**src/rtl/ctrl_pkg.sv**
```systemverilog
// Shared decode constants and select encodings for the rysyCore RV32I control path.
// Imported by the controller and by the datapath muxes.
package ctrl_pkg;

    localparam logic [4:0] OpLoad   = 5'b00000;
    localparam logic [4:0] OpOpImm  = 5'b00100;
    localparam logic [4:0] OpAuipc  = 5'b00101;
    localparam logic [4:0] OpStore  = 5'b01000;
    localparam logic [4:0] OpOp     = 5'b01100;
    localparam logic [4:0] OpLui    = 5'b01101;
    localparam logic [4:0] OpBranch = 5'b11000;
    localparam logic [4:0] OpJalr   = 5'b11001;
    localparam logic [4:0] OpJal    = 5'b11011;

    localparam logic [2:0] F3AddSub  = 3'b000;
    localparam logic [2:0] F3Shr     = 3'b101;
    localparam logic [6:0] F7Base    = 7'b0000000;
    localparam logic [6:0] F7Alt     = 7'b0100000;
    localparam int unsigned F7AltBit = 5;

    typedef enum logic [3:0] {
        AluAdd  = 4'b0000, AluSub = 4'b1000, AluSll = 4'b0001, AluSlt = 4'b0010,
        AluSltu = 4'b0011, AluXor = 4'b0100, AluSrl = 4'b0101, AluSra = 4'b1101,
        AluOr   = 4'b0110, AluAnd = 4'b0111
    } alu_op_e;

    typedef enum logic [2:0] {
        ImmI = 3'b000, ImmS = 3'b001, ImmB = 3'b010, ImmU = 3'b011, ImmJ = 3'b100
    } imm_type_e;

    typedef enum logic [1:0] {
        PcPlus4 = 2'b00, PcImm = 2'b01, PcAlu = 2'b10, PcHold = 2'b11
    } pc_sel_e;

    typedef enum logic [1:0] {
        RdAlu = 2'b00, RdLoad = 2'b01, RdPc4 = 2'b10, RdImm = 2'b11
    } rd_sel_e;

    typedef enum logic [1:0] {
        InstMem = 2'b00, InstNop = 2'b01, InstHold = 2'b10
    } inst_sel_e;

    typedef enum logic [0:0] {
        StRun      = 1'b0,
        StLoadWait = 1'b1
    } fsm_e;

endpackage

```
**src/rtl/ctrl.sv**
```systemverilog
// Main decoder and sequencer: combinational datapath selects from opcode/func fields,
// plus a two-bit state for the load's second cycle and the bubble after a redirect.
module ctrl
    import ctrl_pkg::*;
(
    input  logic       clk,
    input  logic       rst,
    input  logic [4:0] opcode,
    input  logic [2:0] func3,
    input  logic [6:0] func7,
    input  logic       b,
    output logic [2:0] imm_type,
    output logic [1:0] inst_sel,
    output logic       reg_wr,
    output logic [3:0] alu_op,
    output logic [2:0] cmp_op,
    output logic [1:0] pc_sel,
    output logic       mem_sel,
    output logic [1:0] rd_sel,
    output logic       alu1_sel,
    output logic       alu2_sel,
    output logic [2:0] sel_type,
    output logic       we
);

    fsm_e fsm_q, fsm_d;
    logic flush_q, flush_d;

    always_ff @(posedge clk or posedge rst) begin
        if (rst) begin
            fsm_q   <= StRun;
            flush_q <= 1'b1;
        end else begin
            fsm_q   <= fsm_d;
            flush_q <= flush_d;
        end
    end

    always_comb begin
        imm_type = ImmI;
        inst_sel = InstMem;
        reg_wr   = 1'b0;
        alu_op   = AluAdd;
        cmp_op   = 3'b000;
        pc_sel   = PcPlus4;
        mem_sel  = 1'b0;
        rd_sel   = RdAlu;
        alu1_sel = 1'b0;
        alu2_sel = 1'b0;
        sel_type = 3'b000;
        we       = 1'b0;
        fsm_d    = StRun;
        flush_d  = 1'b0;

        if (rst) begin
            inst_sel = InstNop;
            pc_sel   = PcHold;
        end else if (fsm_q == StLoadWait) begin
            // Instruction is held, so the address/width decode stays that of the load.
            inst_sel = InstHold;
            imm_type = ImmI;
            alu2_sel = 1'b1;
            mem_sel  = 1'b1;
            rd_sel   = RdLoad;
            reg_wr   = 1'b1;
            sel_type = func3;
        end else if (flush_q) begin
            inst_sel = InstNop;
        end else begin
            case (opcode)
                OpOp: begin
                    reg_wr = 1'b1;
                    alu_op = {func7[F7AltBit], func3};
                end
                OpOpImm: begin
                    imm_type = ImmI;
                    alu2_sel = 1'b1;
                    reg_wr   = 1'b1;
                    // Only shifts use func7; an immediate add never becomes SUB.
                    alu_op   = (func3 == F3Shr) ? {func7[F7AltBit], F3Shr} : {1'b0, func3};
                end
                OpLoad: begin
                    imm_type = ImmI;
                    alu2_sel = 1'b1;
                    mem_sel  = 1'b1;
                    sel_type = func3;
                    pc_sel   = PcHold;
                    fsm_d    = StLoadWait;
                end
                OpStore: begin
                    imm_type = ImmS;
                    alu2_sel = 1'b1;
                    mem_sel  = 1'b1;
                    we       = 1'b1;
                    sel_type = func3;
                end
                OpBranch: begin
                    imm_type = ImmB;
                    cmp_op   = func3;
                    pc_sel   = b ? PcImm : PcPlus4;
                    flush_d  = b;
                end
                OpJal: begin
                    imm_type = ImmJ;
                    pc_sel   = PcImm;
                    rd_sel   = RdPc4;
                    reg_wr   = 1'b1;
                    flush_d  = 1'b1;
                end
                OpJalr: begin
                    imm_type = ImmI;
                    alu2_sel = 1'b1;
                    pc_sel   = PcAlu;
                    rd_sel   = RdPc4;
                    reg_wr   = 1'b1;
                    flush_d  = 1'b1;
                end
                OpLui: begin
                    imm_type = ImmU;
                    rd_sel   = RdImm;
                    reg_wr   = 1'b1;
                end
                OpAuipc: begin
                    imm_type = ImmU;
                    alu1_sel = 1'b1;
                    alu2_sel = 1'b1;
                    reg_wr   = 1'b1;
                end
                default: ;
            endcase
        end
    end

endmodule

```
**config.mk**
```make
export PLATFORM = ihp-sg13g2
export DESIGN_NAME = ctrl
export DESIGN_NICKNAME = d
export VERILOG_FILES = /design/src/rtl/ctrl_pkg.sv /design/src/rtl/ctrl.sv
export SDC_FILE = /design/constraint.sdc
export NUM_CORES = 1
export LEC_CHECK = 0
export BUFFER_PORTS_ARGS = -buffer_cell sg13g2_buf_2
export CORE_AREA = 22 22 85 88
export DETAILED_ROUTE_END_ITERATION = 6
export DIE_AREA = 0 0 107 110
export MAX_ROUTING_LAYER = Metal4
export PLACE_DENSITY_LB_ADDON = 0.3
export SLEW_MARGIN = 10
export SYNTH_ARGS = -nofsm -noshare
export SYNTH_HDL_FRONTEND = slang
export SYNTH_SLANG_ARGS = --single-unit
```
**constraint.sdc**
```tcl
create_clock -name clk -period 1.1 [get_ports clk]
set_input_delay 0.11 -clock clk [delete_from_list [all_inputs] [get_ports clk]]
set_output_delay 0.11 -clock clk [all_outputs]
set_load 0.02 [all_outputs]
```
==> results of run 1 <==
-- per-stage QoR --
stage	hold WS (ns)	instance area, um2	utilization, %	setup WS, ns	setup TNS [ns]
after detailed placement	0.272	1040	25.8	0.108	0
after global placement	0.276	1040	25.8	0.107	0
after floorplan	0.232	758	-	0.149	0
after global routing	0.154	1110	27.4	-0.0235	-0.0239
final	0.139	1110	27.4	0.0285	0
after CTS	0.136	1080	26.7	0.0155	0
-- worst max-delay path: cells and delay by family (launching register included) --
| kind | cells | cell delay [ns] |
|---|---|---|
| buffers and inverters | 1 | 0.09 |
| flip-flops | 1 | 0.18 |
| AND/OR/NAND/NOR | 4 | 0.56 |
-- synthesized netlist by cell type, types with 2 or more instances --
library cell and count:
a21oi_1 9, buf_8 2, o21ai_1 3, nand2b_2 2, nor3_1 3, nor4_1 2, and2_1 11, inv_1 5
nand2_1 7, nand3_1 2, nor2b_1 2, nor2_1 8, dfrbpq_1 2, and3_1 2
-- report_power, final --
group / internal (W) / switching [W]
Sequential: 0.0000953 / 0.000000455
Clock: 0.0000528 / 0.0000257
Combinational: 0.0000371 / 0.0000566
-- worst max-delay path by stage --
| stage | startpoint | to | slack (ns) |
|---|---|---|---|
| floorplan | fsm_q | sel_type[0] | 0.15 |
| global placement | fsm_q | alu_op[3] | 0.11 |
| detailed placement | fsm_q | alu_op[3] | 0.11 |
| CTS | fsm_q | alu_op[3] | 0.02 |
| global route | fsm_q | alu_op[3] | -0.02 |
| finish | fsm_q | alu_op[3] | 0.03 |
-- placed cells by master, fill, tap and decap left out --
cell / count
buf_2: 37
and2_1: 11
a21oi_1: 9
nor2_1: 8
nand2_1: 7
buf_1: 7
inv_1: 5
nor3_1: 3
o21ai_1: 3
nand2b_2: 2
nor2b_1: 2
nand3_1: 2
and3_1: 2
nor4_1: 2
nand4_1: 1
nor4_2: 1
nor2_2: 1
a21o_1: 1
nor3_2: 1
a22oi_1: 1
nand3b_1: 1
nand2b_1: 1
or2_1: 1
dfrbpq_1: 1
dfrbpq_2: 1
buf_8: 1
-- area by class of cell --
type | count | area share (%)
multi-input combinational | 60 | 51.6
timing repair buffer | 42 | 34.5
sequential | 2 | 9.00
clock buffer | 3 | 2.45
inverter | 5 | 2.45
-- registers in the layout, indices dropped and copies added, names as in the netlist --
signal / count
flush_q: 1
fsm_q: 1
-- logic make-up (layout without fill, tap and decap cells) --
| family | after synthesis | in the layout | share of synthesized area (%) |
|---|---|---|---|
| simple gates | 46 | 46 | 57.9 |
| compound gates | 14 | 14 | 17.5 |
| buf+inv | 8 | 50 | 11.7 |
| flops | 2 | 2 | 12.9 |
-- routing by layer --
| layer | vias up | GRT usage (%) | routed length (um) |
|---|---|---|---|
| Metal1 | 320 | - | - |
| Metal2 | 239 | 9.15 | 1690 |
| Metal3 | 2 | 3.85 | 941 |
| Metal4 | 0 | 0 | 10 |
| Metal5 | - | - | 0 |
-- repair_timing --
action / CTS / global route
setup endpoints to repair: 4 / 5
pin swaps: 1 / 2
hold buffers: 0 / 0
setup buffers: 1 / 2
resized for setup: 0 / 2
==> results.md, run 1 <==
- FF-to-FF End: fsm_q
- Share of cells above drive strength 1: 39.3%
- R2R Setup Slk: 0.38 ns
- Ports: 42
- Min-Delay Endpoint: fsm_q
- Final setup violating endpoints: 0
- RSZ-0062 raised after global routing: true
- Initial DRC Count: 37
- Clk sinks: 2
- Max Cap Violations: 0
- First-pass GRT wire length: 3890 um
- Routability cong.: 0.602
- Type of the worst min-delay path: primary input to flip-flop
- Register area: 99.8 um2
- Worst r2r src: fsm_q
- Min cycle time layout: 1.07 ns
- Worst path cell trace: nand2b_2 -> nand2b_2 -> nor3_2 -> and3_1 -> buf_8
- Power Dens Cells: 242 nW/um2
- H-Tree Level Count: 1
- Lkg Pwr: 183 nW
- Post-Place Cells: 106
- Multi-input logic area: 572 um2
- Nets: 132
- Initial Utilization: 18.8%
- Crit Path Category: flip-flop to output pin
- Actual slew at the worst max-slew pin: 0.262 ns
- Port bufs: 35
- Final ANT Viol Nets: 0
- WL/cell: 23.6 um
- Final Skew: 0.00154 ns
- Crit end category: output pin
- Final max-slew violation count: 0
- GRT Util Overall: 4.29%
- Synth area leader: and2_1
- Fmax: 933 MHz
- Vias per cell: 5.01
- Vias in the first global route: 567
- Clk slew on worst S/H paths: 0.02 ns
- Seq cells post-synth: 2
- Tot Pwr: 0.000268 W
- Syn. warnings: 1
- Primary FF master, synth: dfrbpq_1
- CP max-delay cell: dfrbpq_2
- CTS Buffer Depth: 2
- Via count: 561
- Top post-synthesis cells by area: and2_1 13%, dfrbpq_1 13%, a21oi_1 11%
- Req. time, crit path: 0.99 ns
- Register area share after synthesis: 12.9%
- N_taps: 0
- Die outline height: 110 um
- Fill count: 317
- Die outline area: 11800 um2
- Worst vdd ir: 0.640 mV
- Worst skew pair latency: 0.13 ns
- P&R area growth vs syn: 46.2%
- Hold depth: 2
- Largest net degree at the start of global routing: 9
- Core Area: 4040 um2
- Residual DRC count: 0
- Antenna diodes: 0
- CTS tree: done
- Final Cycle Share: 97.4%
- Post-synth top area share: 13.2%
- Crit-path max cell delay: 0.18 ns
- Total gr overflow: 0
- Hold Violations, Final: 0
- Cell Area, Synth: 758 um2
- Initial antenna violation count: 0
- Clock root cell: buf_2
- HP Start: opcode[3]
- Drt pass-1 iters: 4
- Chip width: 107 um
- Syn_area_per_cell: 10.8 um2
- Maximum fanout along the worst path: 5
- Num rows: 17
- Critical Path Source Type: flip-flop
- Relative slew slack: 89.5%
- Synth cell types: 24
- Final HPWL DP: 2320 um
- Worst EP arrival: 0.96 ns
- Mapped Cells: 70
- Drt total wl: 2640 um
- TritonCTS Buffers: 3
- Final Instance Count excl. Fillers: 112
- Outcome: completed
- Max-fanout violation count: 0
- R2R cell count: 5
- CP most frequent cell: nand2b_2
- Syn_nets: 88
(Power assumes the default switching activity.)
==> inputs of run 2 (changes only) <==
--- a/config.mk
+++ b/config.mk
@@ -5,7 +5,9 @@
 export SDC_FILE = /design/constraint.sdc
 export NUM_CORES = 1
 export LEC_CHECK = 0
+export ABC_AREA = 1
 export BUFFER_PORTS_ARGS = -buffer_cell sg13g2_buf_2
+export CAP_MARGIN = 20
 export CORE_AREA = 22 22 85 88
 export DETAILED_ROUTE_END_ITERATION = 6
 export DIE_AREA = 0 0 107 110
==> run 2 against run 1 <==
First-iteration DRC count down 8.1%. Count of clock-buffer cells in the layout unchanged. Register-to-register slack worse by 0.04 ns. Largest cell class unchanged.
==> results.md, run 2 <==
- Actual slew at the worst max-slew pin: 0.175 ns (-0.0873 ns)
- Critical Path Source Type: flip-flop
- Power Dens Cells: 250 nW/um2 (+3.4%)
- Mapped Cells: 71 (+1.4%)
- Commonest non-fill, non-tap cell in the layout: buf_2
- GRT Util Overall: 4.31% (+0.012 points)
- Routability cong.: 0.717 (+19%)
- Final Cycle Share: 93.3% (-4.1 points)
- TritonCTS Buffers: 3 (unchanged)
- Metal2 usage: 6.99% (-2.2 points)
- Final setup violating endpoints: 0 (unchanged)
- First-pass GRT wire length: 3840 um (-1.3%)
- WL/cell: 22.3 um (-5.3%)
- Worst skew pair latency: 0.13 ns (about the same)
- Worst r2r src: flush_q
- Seq cells post-synth: 2 (unchanged)
- Initial Utilization: 16.4% (-2.4 points)
- Synth area leader: dfrbpq_1
- Synth cell types: 15 (-38%)
- Hold depth: 4 (+2)
- Crit path max-delay family: buffers and inverters
- Fill count: 310 (-2.2%)
- Post-synth top area share: 14.8% (+1.6 points)
- Grt Metal3 use: 5.57% (+1.7 points)
- Vias in the first global route: 610 (+7.6%)
- CP max-delay cell: dfrbpq_1
- Worst setup path end: cmp_op[0]
- Core Area: 4040 um2 (unchanged)
- Multi-input logic area: 474 um2 (-17%)
- Min cycle time layout: 1.03 ns (-0.0447 ns)
- Via count: 541 (-3.6%)
- Worst vdd ir: 0.500 mV (-22%)
- CTS Buffer Depth: 2 (unchanged)
- H-Tree Level Count: 1 (unchanged)
- N_taps: 0 (unchanged)
- Cell Area, Synth: 662 um2 (-13%)
- Cts hold-fix bufs: 0 (unchanged)
- R2R cell count: 5 (unchanged)
- Worst setup path startpoint: flush_q
- Most frequent cell after synthesis: inv_1
- Hold Violations, Final: 0 (unchanged)
- Outcome: completed
- CTS tree: done
- Max-fanout violation count: 0 (unchanged)
- Final Instance Count excl. Fillers: 114 (+1.8%)
- Initial DRC Count: 34 (-8.1%)
- Worst path depth: 6 (+1)
- Clk slew on worst S/H paths: 0.02 ns (about the same)
- Largest registers: flush_q x1, fsm_q x1
- Crit end category: output pin
- GRT Metal4 Usage: 0% (unchanged)
- Worst EP arrival: 0.92 ns (-0.04 ns)
- Antenna diodes: 0 (unchanged)
- Die outline area: 11800 um2 (unchanged)
- Primary FF master, synth: dfrbpq_1
- Largest net degree at the start of global routing: 8 (-1)
- Final Util: 25.9% (-1.6 points)
- Most frequent cells in the layout: 39 x buf_2, 14 x inv_1, 11 x nor2_1
- Ports: 42 (unchanged)
- Clock root cell: buf_2
- Register area share after synthesis: 14.8% (+1.9 points)
- Register area: 98.0 um2 (-1.8%)
- Type of the worst min-delay path: primary input to flip-flop
- Share of cells above drive strength 1: 39.5% (+0.19 points)
- WP buf/inv: 4 (+3)
- Crit-path max cell delay: 0.18 ns (about the same)
- Final Skew: 0.000215 ns (-0.00133 ns)
- Final HPWL DP: 2270 um (-2.4%)
- Final max-slew violation count: 0 (unchanged)
- Total gr overflow: 0 (unchanged)
- Final ANT Viol Nets: 0 (unchanged)
- Post-synth top cells: 14 x inv_1, 12 x nor2_1, 11 x nand2_1
- Lkg Pwr: 188 nW (+2.6%)
- Syn_nets: 89 (+1.1%)
- Syn_area_per_cell: 9.33 um2 (-14%)
- Nets: 134 (+1.5%)
- Vias per cell: 4.75 (-5.3%)
- P&R area growth vs syn: 57.8%
- Num rows: 17 (unchanged)
- Crit Path Category: flip-flop to output pin
- Top post-synthesis cells by area: dfrbpq_1 15%, nor2_1 13%, nand2_1 12%
- Worst path cell trace: inv_1 -> nor3_2 -> inv_1 -> buf_2 -> nor3_1 -> buf_2
- Initial antenna violation count: 0 (unchanged)
- Drt pass-1 iters: 4 (unchanged)
- Residual DRC count: 0 (unchanged)
- GR peak layer: Metal2
- Relative slew slack: 93.0% (+3.5 points)
- Maximum fanout along the worst path: 7 (+2)
- R2R Setup Slk: 0.34 ns (-0.04 ns)
- Syn. warnings: 1 (unchanged)
- FF-to-FF End: flush_q
- Die outline height: 110 um (unchanged)
- Port bufs: 35 (unchanged)
- Chip width: 107 um (unchanged)
- Drt total wl: 2550 um (-3.6%)
- Fmax: 974 MHz (+4.4%)
- Clk sinks: 2 (unchanged)
- Req. time, crit path: 0.99 ns (about the same)
- Max Cap Violations: 0 (unchanged)
- Post-Place Cells: 109 (+2.8%)
## run 2: changes by cell type in the layout (fill, tap and decap cells not counted), sizes merged, moves of 4 or more
cell and delta:
inv +10, and2 -11, nand3 +4, nor2 +5, nor3 +4, nand2 +4
## run 2: power by group
part           switching (W)  internal [W]
combinational      0.0000530     0.0000334
sequential       0.000000459     0.0000951
clock              0.0000266     0.0000528
total              0.0000801      0.000181
## run 2: worst min-delay path by stage
stage / from / endpoint
2_1_floorplan: opcode[3] / fsm_q
3_3_place_gp: opcode[4] / fsm_q
3_5_place_dp: opcode[4] / fsm_q
4_1_cts: opcode[4] / fsm_q
5_1_grt: opcode[4] / fsm_q
6_report: opcode[4] / fsm_q
## run 2: final cells by class
| cell class | count | area share, % |
|---|---|---|
| Multi-Input combinational cell | 53 | 45.3 |
| Inverter | 15 | 7.99 |
| Clock buffer | 3 | 2.60 |
| Timing Repair Buffer | 41 | 34.7 |
| Sequential cell | 2 | 9.38 |
## run 2: worst reg2reg max path, stage delays in order (launching register included)
cell and delay, ns:
dfrbpq_1 0.18, inv_1 0.05, nor3_2 0.13, inv_1 0.07, buf_1 0.10, a21o_1 0.11
## run 2: layer usage
metal | share of wire, % | routed length [um] | vias up
Metal1 | - | - | 317
Metal2 | 51 | 1290 | 220
Metal3 | 49 | 1240 | 4
Metal4 | 0.47 | 12 | 0
Metal5 | 0 | 0 | -
## run 2: logic make-up after synthesis
family | Yosys count | synth area share (%)
AOI/OAI and AO/OA | 10 | 15.3
buffers and inverters | 16 | 14.8
DFF | 2 | 14.8
and+or+nand+nor | 43 | 55.1
## run 2: timing repair
| action | in CTS | in global routing |
|---|---|---|
| setup buffers | 0 | 2 |
| gates resized for setup | 0 | 3 |
| endpoints found under the setup margin | 0 | 8 |
| endpoints found under the hold margin | 0 | 0 |
## run 2: through the flow
step	power [W]	worst slack (ns)	setup TNS (ns)	cell area (um2)	hold WS, ns
floorplan	0.000140	0.168	0	662	0.255
global placement	0.000180	0.174	0	994	0.356
detailed placement	0.000181	0.153	0	994	0.361
CTS	0.000260	0.0224	0	1020	0.225
global route	0.000279	-0.000630	-0.000630	1050	0.251
finish	0.000262	0.0732	0	1050	0.220
